==> src/rtl/carry_adder.sv <==
// rtl/carry_adder.sv - 6-bit registered add/subtract unit with one ripple-carry chain
// Decodes the opcode into P/Q/cin, ripples the sum, and registers result and C/V/Z/N flags.
module carry_adder (
    input  logic       clk,
    input  logic       rst_n,
    input  logic       in_valid,
    input  logic [3:0] instruction,
    input  logic [5:0] A,
    input  logic [5:0] B,
    output logic       out_valid,
    output logic [5:0] X,
    output logic       C,
    output logic       V,
    output logic       Z,
    output logic       N
);

    localparam logic [3:0] OP_ADD = 4'b1010;
    localparam logic [3:0] OP_SUB = 4'b1011;
    localparam logic [3:0] OP_INC = 4'b1100;
    localparam logic [3:0] OP_DEC = 4'b1101;
    localparam logic [3:0] OP_NEG = 4'b1110;

    logic [5:0] p;
    logic [5:0] q;
    logic       cin;
    logic       op_known;
    logic [6:0] cy;
    logic [5:0] sum;
    logic [5:0] x_next;
    logic       c_next;
    logic       v_next;

    always_comb begin
        p        = 6'd0;
        q        = 6'd0;
        cin      = 1'b0;
        op_known = 1'b1;
        case (instruction)
            OP_ADD: begin p = A;    q = B;       cin = 1'b0; end
            OP_SUB: begin p = A;    q = ~B;      cin = 1'b1; end
            OP_INC: begin p = A;    q = 6'd0;    cin = 1'b1; end
            OP_DEC: begin p = A;    q = 6'h3F;   cin = 1'b0; end
            OP_NEG: begin p = 6'd0; q = ~A;      cin = 1'b1; end
            default: op_known = 1'b0;
        endcase
    end

    // Single ripple chain shared by every opcode; subtraction is add of ~operand plus one.
    always_comb begin
        cy    = 7'd0;
        sum   = 6'd0;
        cy[0] = cin;
        for (int i = 0; i < 6; i++) begin
            sum[i]  = p[i] ^ q[i] ^ cy[i];
            cy[i+1] = (p[i] & q[i]) | (p[i] & cy[i]) | (q[i] & cy[i]);
        end
    end

    always_comb begin
        x_next = 6'd0;
        c_next = 1'b0;
        v_next = 1'b0;
        if (op_known) begin
            x_next = sum;
            c_next = cy[6];
            v_next = (p[5] == q[5]) && (sum[5] != p[5]);
        end
    end

    always_ff @(posedge clk or negedge rst_n) begin
        if (!rst_n) begin
            out_valid <= 1'b0;
            X         <= 6'd0;
            C         <= 1'b0;
            V         <= 1'b0;
            Z         <= 1'b0;
            N         <= 1'b0;
        end else begin
            out_valid <= in_valid;
            if (in_valid) begin
                X <= x_next;
                C <= c_next;
                V <= v_next;
                Z <= (x_next == 6'd0);
                N <= x_next[5];
            end
        end
    end

endmodule

==> config.mk <==
export PLATFORM = ihp-sg13g2
export DESIGN_NAME = carry_adder
export DESIGN_NICKNAME = d
export VERILOG_FILES = /design/src/rtl/carry_adder.sv
export SDC_FILE = /design/constraint.sdc
export NUM_CORES = 1
export LEC_CHECK = 0
export CORE_MARGIN = 20
export CORE_UTILIZATION = 45
export CTS_CLUSTER_DIAMETER = 40
export DETAILED_ROUTE_END_ITERATION = 12
export DONT_BUFFER_PORTS = 1
export MAX_ROUTING_LAYER = Metal4
export PLACE_DENSITY_LB_ADDON = 0.12
export SKIP_LAST_GASP = 1
export SYNTH_ARGS = -nofsm -noshare
export SYNTH_HDL_FRONTEND = slang
export SYNTH_SLANG_ARGS = --single-unit
==> constraint.sdc <==
create_clock -name clk -period 3.4 [get_ports clk]
set_input_delay 0 -clock clk [delete_from_list [all_inputs] [get_ports clk]]
set_output_delay 0 -clock clk [all_outputs]
set_load 0.005 [all_outputs]
# [After elaboration in Yosys (flattened, before gate mapping)]
# Index checks and enable logic that the tools add are counted.
[classes] eq_ne=7 muxes=7 n_bitwise=44 reduce_logical=5
[op_table] operator="6-bit case mux with 4 select lines" n=1
[op_table] operator="4-bit == test, second input constant" n=5
[op_table] operator="1-bit bitwise AND" n=18
[op_table] operator="6-bit 2-to-1 mux" n=2
[op_table] operator="6-bit NOT" n=2
[op_table] operator="1-bit OR" n=12
[op_table] operator="1-bit bitwise XOR" n=12
[op_table] operator="6-bit zero test" n=1
[op_table] operator="5-bit OR reduction" n=1
[op_table] operator="1-bit 2-to-1 mux" n=4
[op_table] operator="4-bit OR reduction" n=1
[op_table] operator="3-bit OR reduction" n=1
[op_table] operator="1-bit == test" n=1
[op_table] operator="1-bit logical AND" n=1
[op_table] operator="1-bit inequality test" n=1
[totals] ff_bits=11 inputBits=19 out_inout_bits=11

# [Depth between registers and ports, before layout]
# Gate-level depths: netlist (run 1).
[depth] ltp_word=22 depth_mapped=10 mapped_depth_nobuf=8

# [Least setup slack after synthesis (run 1)]
# No wires, ideal clock.
[synth_timing] kind="input to register" startpoint="input port instruction[1]" endpoint="register Z" setup_ps=117 arrival_time_ps=1204 required_time_ps=3283 setup_slack_ps=2079 stages=9 n_path_buf=1 path_cell_list="buf_8 nor2b_2 nand3b_1 a22oi_1 a221oi_1 nor4_1 nor4_2 a221oi_1 a21o_1"
[synth_via] elab_chain_len=21 elab_cells_between_ends=51 cone_classes="5 x eq/ne; 5 x mux; 37 x bitwise; 4 x reduce/logical"
[synth_lines] item="start, declared" line="7" text="input logic [3:0] instruction,"
[synth_lines] item="4-bit == test" line="39" text="case (instruction)"
[synth_lines] item="4-bit OR reduction (no source line) / 3-bit OR reduction (equally long branches)"
[synth_lines] item="6-bit 2-to-1 mux / 1-bit 2-to-1 mux (equally long branches)" line="39"
[synth_lines] item="1-bit bitwise AND" line="56" text="cy[i+1] = (p[i] & q[i]) | (p[i] & cy[i]) | (q[i] & cy[i]);"
[synth_lines] item="1-bit OR (2 in a row)" line="56"
[synth_lines] item="1-bit bitwise AND" line="56"
[synth_lines] item="1-bit OR (2 in a row)" line="56"
[synth_lines] item="1-bit bitwise AND" line="56"
[synth_lines] item="1-bit OR (2 in a row)" line="56"
[synth_lines] item="1-bit bitwise AND" line="56"
[synth_lines] item="1-bit OR (2 in a row)" line="56"
[synth_lines] item="1-bit bitwise AND" line="56"
[synth_lines] item="1-bit OR (2 in a row)" line="56"
[synth_lines] item="1-bit bitwise XOR" line="55" text="sum[i] = p[i] ^ q[i] ^ cy[i];"
[synth_lines] item="6-bit 2-to-1 mux *" line="64" text="if (op_known) begin"
[synth_lines] item="6-bit zero test *" line="85" text="Z <= (x_next == 6'd0);"
[synth_lines] item="end signal, assigned" line="85"
[synth_lines] item="end, declared" line="14" text="output logic Z,"
# Mark *: on every way between the ends. The rest lies on a longest branch, timed or not.
# A chain may end at the register's enable or synchronous reset.

# [Worst setup path after layout (run 1)]
[layout_timing] startpoint="input port instruction[0]" endpoint="register Z"
# Same word-level chain as after synthesis.

==> impl_metrics.toml, run 1 <==
[grt]
antenna_found_initial = 0
grt-ovfl-total = 0
grt_max_degree = 25
grt_pass1_vias = 1314
grt_pass1_wl_mm = 7.84
grt_usage_pct = 7.52

[routing]
firstDrtPassIters = 4
vias = 1312
wire_per_inst_microns = 25.5
routed_wl_mm = 4.79
routed_via_density = 6.98
final_antenna_net_count = 0
drt-initial-drc-count = 130
post-route-drc-count = 0

[logic_synthesis]
yosysMostFrequentCell = "o21ai_1"
ys_seq_elements = 10
synth_warnings = 1
synthCells = 191
synth_top_area_cell = "dfrbpq_1"
synth_cell_types = 30
synth_flop_cell = "dfrbpq_1"
synth_area_sq_um = 2280
syn_nets = 210
ys_seq_area_share_pct = 21.5
yosys.area.top_type_share_pct = 21.5
synthTopCellsByArea = "dfrbpq_1, o21ai_1, a21oi_1, xor2_1, nand2_1"
ys_top_cells_by_count = "o21ai_1, nand2_1, a21oi_1"
avgSynthCellArea_sq_um = 11.9

[layout]
syn_to_final_growth_pct = -0.318
drive_gt1_share_pct = 3.72
post-route-cell-area_sq_um = 2270
diodes = 0
nets = 209
nFillCells = 322
fin_util_pct = 47.4

[timing]
grt_setup_unrepaired = "no"
skew_ns = 0
fin_setup_tns_ns = 0
max_freq_ghz = 0.721
finalHoldViolCount = 0
period_share_pct = 40.8
period_minus_slack_ns = 1.39
worstMarginPinSlew_ns = 0.283
slew_viol_final = 0
relSlewSlack_pct = 88.7
drv_fanout = 0
setup_viol = 0
setup_slack_ns = 2.01

[floorplan]
die_h_microns = 111
core.rowCount = 18
start_util_pct = 47.5
taps = 0
die_w_microns = 111
num_io_pins = 30
die-area_sq_um = 12400
core_area_sq_um = 4800

[setup_path]
arrival_ns = 1.43
crit_path_max_fanout = 22
crit_required_ns = 3.45
critPathBufInv = 0
worstPathCellList = "nor2b_1 > a22oi_1 > a22oi_1 > a221oi_1 > nor4_1 > nor4_2 > a221oi_1 > a21o_1"
r2r.worst_path.cells = 2
crit_path_end_kind = "register"
cp_top_family = "compound AO/OA/AOI/OAI gates"
timing_worst_setup_path_type = "primary input to register"
cpMaxStageDelayCell = "a22oi_1"
cp_num_cells = 8
max_stage_delay_ns = 0.24
cp-start-kind = "primary input"

[status]
outcome = "finished clean"

[placement]
place_ws_ns = 1.88
post_dp_cell_area_sq_um = 2180
portBuffers = 0
place_congestion = 0.629
dp_hpwl_mm = 3.88

[clocking]
cts_htree_levels = 1
cts_sinks = 10
cts_tree = "built"
clockBufferDepth = 2
root_buffer = "buf_4"
cts_resized = 0
clkLatencyLatePin_ns = 0.16
cts.clk_slew.worst_paths_ns = 0.04
numCtsBuffers = 3

[run]
cap_viol_max_count = 0

[min_path]
holdPathStages = 2
hold_path.class = "primary input to register"

[pwr]
p_leak_nw = 161
p_per_area_nw_per_um2 = 135
peakVddDrop_uv = 968
## cell families after synthesis
logic type / Yosys count / share of synthesized area, %
flops: 10 / 21.5
simple gates: 84 / 34.1
xor+xnor: 12 / 7.64
compound gates: 56 / 25.1
buf+inv: 24 / 7.64
mux: 5 / 3.98
## layer usage
metal   wire (microns)  track usage (%)  share of wire, %  vias to the layer above
Metal1               -                -                 -                      670
Metal2            2610             14.7                55                      613
Metal3            2070             7.80                43                       29
Metal4              99                0               2.1                        0
Metal5               0                -                 0                        -
## cells in the final DEF (no fill, tap or decap), types with 2 or more instances in the layout
| master | instances |
|---|---|
| nor4_1 | 3 |
| a21oi_1 | 15 |
| nand2b_1 | 4 |
| buf_1 | 2 |
| nor2_1 | 13 |
| inv_1 | 14 |
| or2_1 | 6 |
| nor2b_1 | 7 |
| dfrbpq_1 | 10 |
| nand3_1 | 10 |
| o21ai_1 | 20 |
| nand3b_1 | 6 |
| a21o_1 | 9 |
| xor2_1 | 9 |
| a22oi_1 | 9 |
| buf_4 | 3 |
| mux2_1 | 5 |
| and2_1 | 4 |
| nor2b_2 | 2 |
| dlygate4sd3_1 | 2 |
| and3_1 | 3 |
| nand4_1 | 3 |
| nor3_1 | 4 |
| xnor2_1 | 3 |
| nand2_1 | 16 |
| a221oi_1 | 3 |
## final cells by class
type / instances / area, sq um / share of cell area, %
timing repair buffer: 4 / 47.2 / 2.08
sequential: 10 / 490 / 21.5
inverter: 14 / 76.2 / 3.35
clock buffer: 3 / 43.5 / 1.92
multi-input combinational: 157 / 1620 / 71.1
## flip-flops by register name, indices dropped and copies added, names as in the netlist
signal     flops
C              1
Z              1
V              1
X              6
out_valid      1
## path summary, 6_finish.rpt
| kind | to | slack [ns] | from |
|---|---|---|---|
| worst min-delay path | X[0]$_DFFE_PN0P_ | 0.006 | instruction[3] |
| max in group asynchronous | X[2]$_DFFE_PN0P_ | 2.75 | rst_n |
| worst max-delay path | Z$_DFFE_PN0P_ | 2.01 | instruction[0] |
| min in group asynchronous | Z$_DFFE_PN0P_ | 0.37 | rst_n |
| worst max register to register | Z$_DFFE_PN0P_ | 2.90 | Z$_DFFE_PN0P_ |
| worst min register to register | X[1]$_DFFE_PN0P_ | 0.31 | X[1]$_DFFE_PN0P_ |
## per-stage QoR
stage,hold slack [ns],power [mW],instances
3_5_place_dp,0.0406,0.252,181
4_1_cts,0.00715,0.309,186
3_3_place_gp,0.0388,0.250,181
6_report,0.00583,0.308,188
5_1_grt,0.0370,0.322,188
2_1_floorplan,0.0322,0.246,191
## report_power, final
| part | switching [mW] | internal [mW] |
|---|---|---|
| registers | 0.00555 | 0.174 |
| logic | 0.0392 | 0.0350 |
| clock network | 0.0214 | 0.0322 |
## timing repair
action	in CTS	in global routing
endpoints found under the hold margin	17	0
endpoints found under the setup margin	0	0
setup buffers	0	0
hold buffers	2	0
(Power assumes the default switching activity.)
==> inputs of run 2 (changes only) <==
--- a/config.mk
+++ b/config.mk
@@ -5,10 +5,11 @@
 export SDC_FILE = /design/constraint.sdc
 export NUM_CORES = 1
 export LEC_CHECK = 0
-export CORE_MARGIN = 20
-export CORE_UTILIZATION = 45
+export ABC_AREA = 1
+export CORE_AREA = 20 20 83 86
 export CTS_CLUSTER_DIAMETER = 40
 export DETAILED_ROUTE_END_ITERATION = 12
+export DIE_AREA = 0 0 103 106
 export DONT_BUFFER_PORTS = 1
 export MAX_ROUTING_LAYER = Metal4
 export PLACE_DENSITY_LB_ADDON = 0.12
==> constraint.sdc (replaced) <==
create_clock -name clk -period 1.4 [get_ports clk]
set_input_delay 0 -clock clk [delete_from_list [all_inputs] [get_ports clk]]
set_output_delay 0 -clock clk [all_outputs]
set_load 0.005 [all_outputs]
==> impl_metrics.toml, run 2 <==
[layout]
nFillCells = 248
nets = 192
largest_register_ffs = 6
post-route-cell-area_sq_um = 1880
layout_common_cells = "buf_1, nand2_1, nand3_1"
final_common_cell = "buf_1"
fin_util_pct = 49.8
syn_to_final_growth_pct = 20.3
fin_cells = 171
diodes = 0
drive_gt1_share_pct = 16.4
largest_register = "X"

[pwr]
p_per_area_nw_per_um2 = 365
peakVddDrop_uv = 1570
p_leak_nw = 124
power_uw = 685

[placement]
place_ws_ns = -0.0784
portBuffers = 0
place_congestion = 0.610
dp.cells = 151
post_dp_cell_area_sq_um = 1680
dp_hpwl_mm = 2.64

[logic_synthesis]
avgSynthCellArea_sq_um = 11.6
synth_warnings = 1
synth_top_area_cell = "dfrbpq_1"
synthCells = 134
ys_seq_area_share_pct = 31.4
synth_area_sq_um = 1560
ys_seq_elements = 10
yosysMostFrequentCell = "nand2_1"
synthTopCellsByArea = "dfrbpq_1, nand2_1, nand3_1, nand2_2, o21ai_1"
yosys.area.top_type_share_pct = 31.4
syn_nets = 153
ys_top_cells_by_count = "nand2_1, nand3_1, inv_1"
synth_cell_types = 18
synth_flop_cell = "dfrbpq_1"

[timing]
fin_setup_tns_ns = 0
max_freq_ghz = 0.787
finalHoldViolCount = 0
drv_fanout = 0
grt_setup_unrepaired = "yes"
period_share_pct = 90.7
setup_viol = 0
worstMarginPinSlew_ns = 0.213
skew_ns = 0
slew_viol_final = 0
hold_ws_ns = 0.0188
setup_slack_ns = 0.130
relSlewSlack_pct = 91.5
period_minus_slack_ns = 1.27

[min_path]
hp-start = "in_valid"
holdPathStages = 4
hold_path.class = "primary input to register"

[run]
cap_viol_max_count = 0

[clocking]
clockBufferDepth = 2
cts_sinks = 10
clkLatencyLatePin_ns = 0.15
root_buffer = "buf_2"
cts_htree_levels = 1
cts.clk_slew.worst_paths_ns = 0.05
numCtsBuffers = 3
cts_tree = "built"

[setup_path]
crit_path_end_kind = "register"
cp-start-kind = "primary input"
reg2reg_slack_ns = 0.95
r2r.worst_path.cells = 2
crit_required_ns = 1.44
crit_path_max_fanout = 4
timing_worst_setup_path_type = "primary input to register"
reg2reg_from = "X[5]$_DFFE_PN0P_"
startpoint = "instruction[1]"
arrival_ns = 1.32

[grt]
grt-ovfl-total = 0
grt_pass1_wl_mm = 5.23
grt_usage_pct = 6.05
grt_pass1_vias = 898
antenna_found_initial = 0
grt_max_degree = 14

[floorplan]
die_w_microns = 103
die_h_microns = 106
num_io_pins = 30
start_util_pct = 41.3
die-area_sq_um = 10900
core.rowCount = 16
taps = 0
core_area_sq_um = 3770

[status]
outcome = "finished clean"

[routing]
wire_per_inst_microns = 19.5
firstDrtPassIters = 4
routed_via_density = 5.23
drt-initial-drc-count = 25
post-route-drc-count = 0
routed_wl_mm = 3.33
final_antenna_net_count = 0
vias = 894
## run 2: cell types whose count changed in the layout (fill, tap and decap cells not counted), sizes merged, moves of 11 or more
cell / previous run / this run
buf: 5 / 37
nand2: 17 / 40
o21ai: 20 / 8
nand3: 10 / 21
## run 2: path summary, 6_finish.rpt
kind / end
max: Z$_DFFE_PN0P_
min: Z$_DFFE_PN0P_
max reg2reg: X[5]$_DFFE_PN0P_
min reg2reg: X[4]$_DFFE_PN0P_
max in group asynchronous: C$_DFFE_PN0P_
min in group asynchronous: out_valid$_DFF_PN0_
## run 2: worst max-delay path, stage by stage
cell	delay, ns
nand2_2	0.04
nor2_2	0.09
nand2_2	0.09
nand2b_1	0.06
nand2_2	0.06
nand2_2	0.04
nand2_2	0.06
nand2_2	0.03
nand3_1	0.10
nand2_1	0.06
nand3_1	0.09
buf_1	0.09
buf_1	0.06
nand2_1	0.04
xnor2_1	0.09
nor3_2	0.09
nand2_1	0.07
nor2_1	0.06
nand2_1	0.05
nand2_1	0.03
## run 2: cell type report
class                           count  area [sq um]  area share (%)
Clock buffer                        3          27.2            1.45
Inverter                           19           114            6.09
Multi-Input combinational cell    103           965            51.4
Sequential cell                    10           490            26.1
Timing Repair Buffer               36           281            15.0
## run 2: kinds of logic after synthesis
kind of cell,Yosys count,share of synthesized area [%]
xor+xnor,4,3.72
compound gates,16,9.77
flops,10,31.4
simple gates,81,44.5
mux,2,2.33
buf+inv,21,8.26
## run 2: layer usage
metal,wire [microns],global-route usage (%),share of wire (%)
Metal2,2000,11.5,60
Metal5,0,-,0
Metal4,7,0,0.21
Metal3,1320,6.45,40
## run 2: power by group
group / switching (mW) / total (mW) / internal, mW
logic: 0.0786 / 0.145 / 0.0665
clock network: 0.0559 / 0.0986 / 0.0426
registers: 0.0174 / 0.442 / 0.424
total: 0.152 / 0.685 / 0.533
## run 2: repair_timing
item	in CTS	in global routing
setup buffers	0	12
setup endpoints to repair	0	6
gates resized for setup	0	6
hold buffers	2	0
hold endpoints to repair	19	0
==> inputs of run 3 (changes only) <==
--- a/config.mk
+++ b/config.mk
@@ -5,11 +5,10 @@
 export SDC_FILE = /design/constraint.sdc
 export NUM_CORES = 1
 export LEC_CHECK = 0
-export ABC_AREA = 1
-export CORE_AREA = 20 20 83 86
+export CORE_MARGIN = 20
+export CORE_UTILIZATION = 45
 export CTS_CLUSTER_DIAMETER = 40
 export DETAILED_ROUTE_END_ITERATION = 12
-export DIE_AREA = 0 0 103 106
 export DONT_BUFFER_PORTS = 1
 export MAX_ROUTING_LAYER = Metal4
 export PLACE_DENSITY_LB_ADDON = 0.12
==> impl_metrics.toml, run 3 (synthesis gave the netlist of run 1 again) <==
[clocking]
cts_resized = 0
clkLatencyLatePin_ns = 0.16
cts_sinks = 10
numCtsBuffers = 3
clockBufferDepth = 2
cts_tree = "built"
cts.clk_slew.worst_paths_ns = 0.04
cts_htree_levels = 1
root_buffer = "buf_4"

[setup_path]
timing_worst_setup_path_type = "primary input to register"
r2r_end = "Z$_DFFE_PN0P_"
reg2reg_slack_ns = 0.89
crit_path_end_kind = "register"
worstPathCellList = "nor2b_1 > a22oi_1 > a22oi_1 > a221oi_1 > or2_1 > nand4_1 > a221oi_1 > a21o_1"
critPathBufInv = 0
arrival_ns = 1.29
startpoint = "instruction[2]"
cp_top_family = "compound AO/OA/AOI/OAI gates"
cpMaxStageDelayCell = "a221oi_1"
r2r.worst_path.cells = 2
cp_num_cells = 8
endpoint = "Z$_DFFE_PN0P_"
reg2reg_from = "Z$_DFFE_PN0P_"
cp-start-kind = "primary input"
crit_required_ns = 1.45
max_stage_delay_ns = 0.32
crit_path_max_fanout = 24

[layout]
diodes = 0
final_common_cell = "o21ai_1"
post-route-cell-area_sq_um = 2310
layout_common_cells = "o21ai_1, nand2_1, a21oi_1"
largest_register_ffs = 6
syn_to_final_growth_pct = 1.27
drive_gt1_share_pct = 3.63
largest_register = "X"
fin_util_pct = 48.1
nets = 214

[routing]
wire_per_inst_microns = 24.6
routed_via_density = 6.87
routed_wl_mm = 4.75
firstDrtPassIters = 4
vias = 1325
drt-initial-drc-count = 108
post-route-drc-count = 0
final_antenna_net_count = 0

[placement]
place_ws_ns = 0.0378
dp_hpwl_mm = 3.85
place_congestion = 0.621
portBuffers = 0
post_dp_cell_area_sq_um = 2220

[min_path]
hold_path.class = "primary input to register"
hp-start = "instruction[3]"

[floorplan]
die_h_microns = 111
die-area_sq_um = 12400
taps = 0
core.rowCount = 18
start_util_pct = 47.5
num_io_pins = 30
core_area_sq_um = 4800
die_w_microns = 111

[timing]
slew_viol_final = 0
fin_setup_tns_ns = 0
worstMarginPinSlew_ns = 0.313
drv_fanout = 0
max_freq_ghz = 0.807
period_minus_slack_ns = 1.24
skew_ns = 0
period_share_pct = 88.6
finalHoldViolCount = 0
relSlewSlack_pct = 87.5
setup_viol = 0
grt_setup_unrepaired = "no"
setup_slack_ns = 0.160

[run]
cap_viol_max_count = 0

[grt]
grt_usage_pct = 7.41
grt-ovfl-total = 0
grt_pass1_vias = 1282
grt_pass1_wl_mm = 7.68
grt_max_degree = 25
antenna_found_initial = 0

[pwr]
peakVddDrop_uv = 1190
power_uw = 755
p_leak_nw = 160
p_per_area_nw_per_um2 = 327

[status]
outcome = "finished clean"
## run 3: metal layers
| layer | track usage [%] | wire [microns] | share of wire (%) | vias to the layer above |
|---|---|---|---|---|
| Metal2 | 14.7 | 2610 | 55 | 612 |
| Metal1 | - | - | - | 683 |
| Metal5 | - | 0 | 0 | - |
| Metal3 | 7.54 | 2040 | 43 | 30 |
| Metal4 | 0 | 109 | 2.3 | 0 |
## run 3: report_power, final
group	switching, mW	total, mW	internal (mW)
logic	0.0966	0.184	0.0873
registers	0.0139	0.437	0.423
clock network	0.0552	0.134	0.0784
## run 3: stage by stage
step / std cells / hold slack, ns
detailed placement: 186 / 0.0388
finish: 193 / 0.00544
global route: 193 / 0.0273
CTS: 191 / 0.00716
floorplan: 191 / 0.0322
global placement: 186 / 0.0386
## run 3: repair_timing
action,in CTS,in global routing
setup buffers,0,0
hold endpoints to repair,17,0
hold buffers,2,0
## run 3: cell type report
| type | instances | area, sq um |
|---|---|---|
| clock buffer | 3 | 43.5 |
| timing repair buffer | 9 | 83.5 |
| inverter | 14 | 76.2 |
| sequential | 10 | 490 |
| fill | 314 | 2490 |
| multi-input combinational | 157 | 1620 |
## run 3: worst min-delay path by stage
stage / end / slack, ns / depth (start not counted)
after floorplan: out_valid$_DFF_PN0_ / 0.03 / 0
after global placement: out_valid$_DFF_PN0_ / 0.04 / 0
after detailed placement: out_valid$_DFF_PN0_ / 0.04 / 0
after CTS: X[0]$_DFFE_PN0P_ / 0.007 / 2
after global routing: X[0]$_DFFE_PN0P_ / 0.03 / 2
final: X[0]$_DFFE_PN0P_ / 0.005 / 2
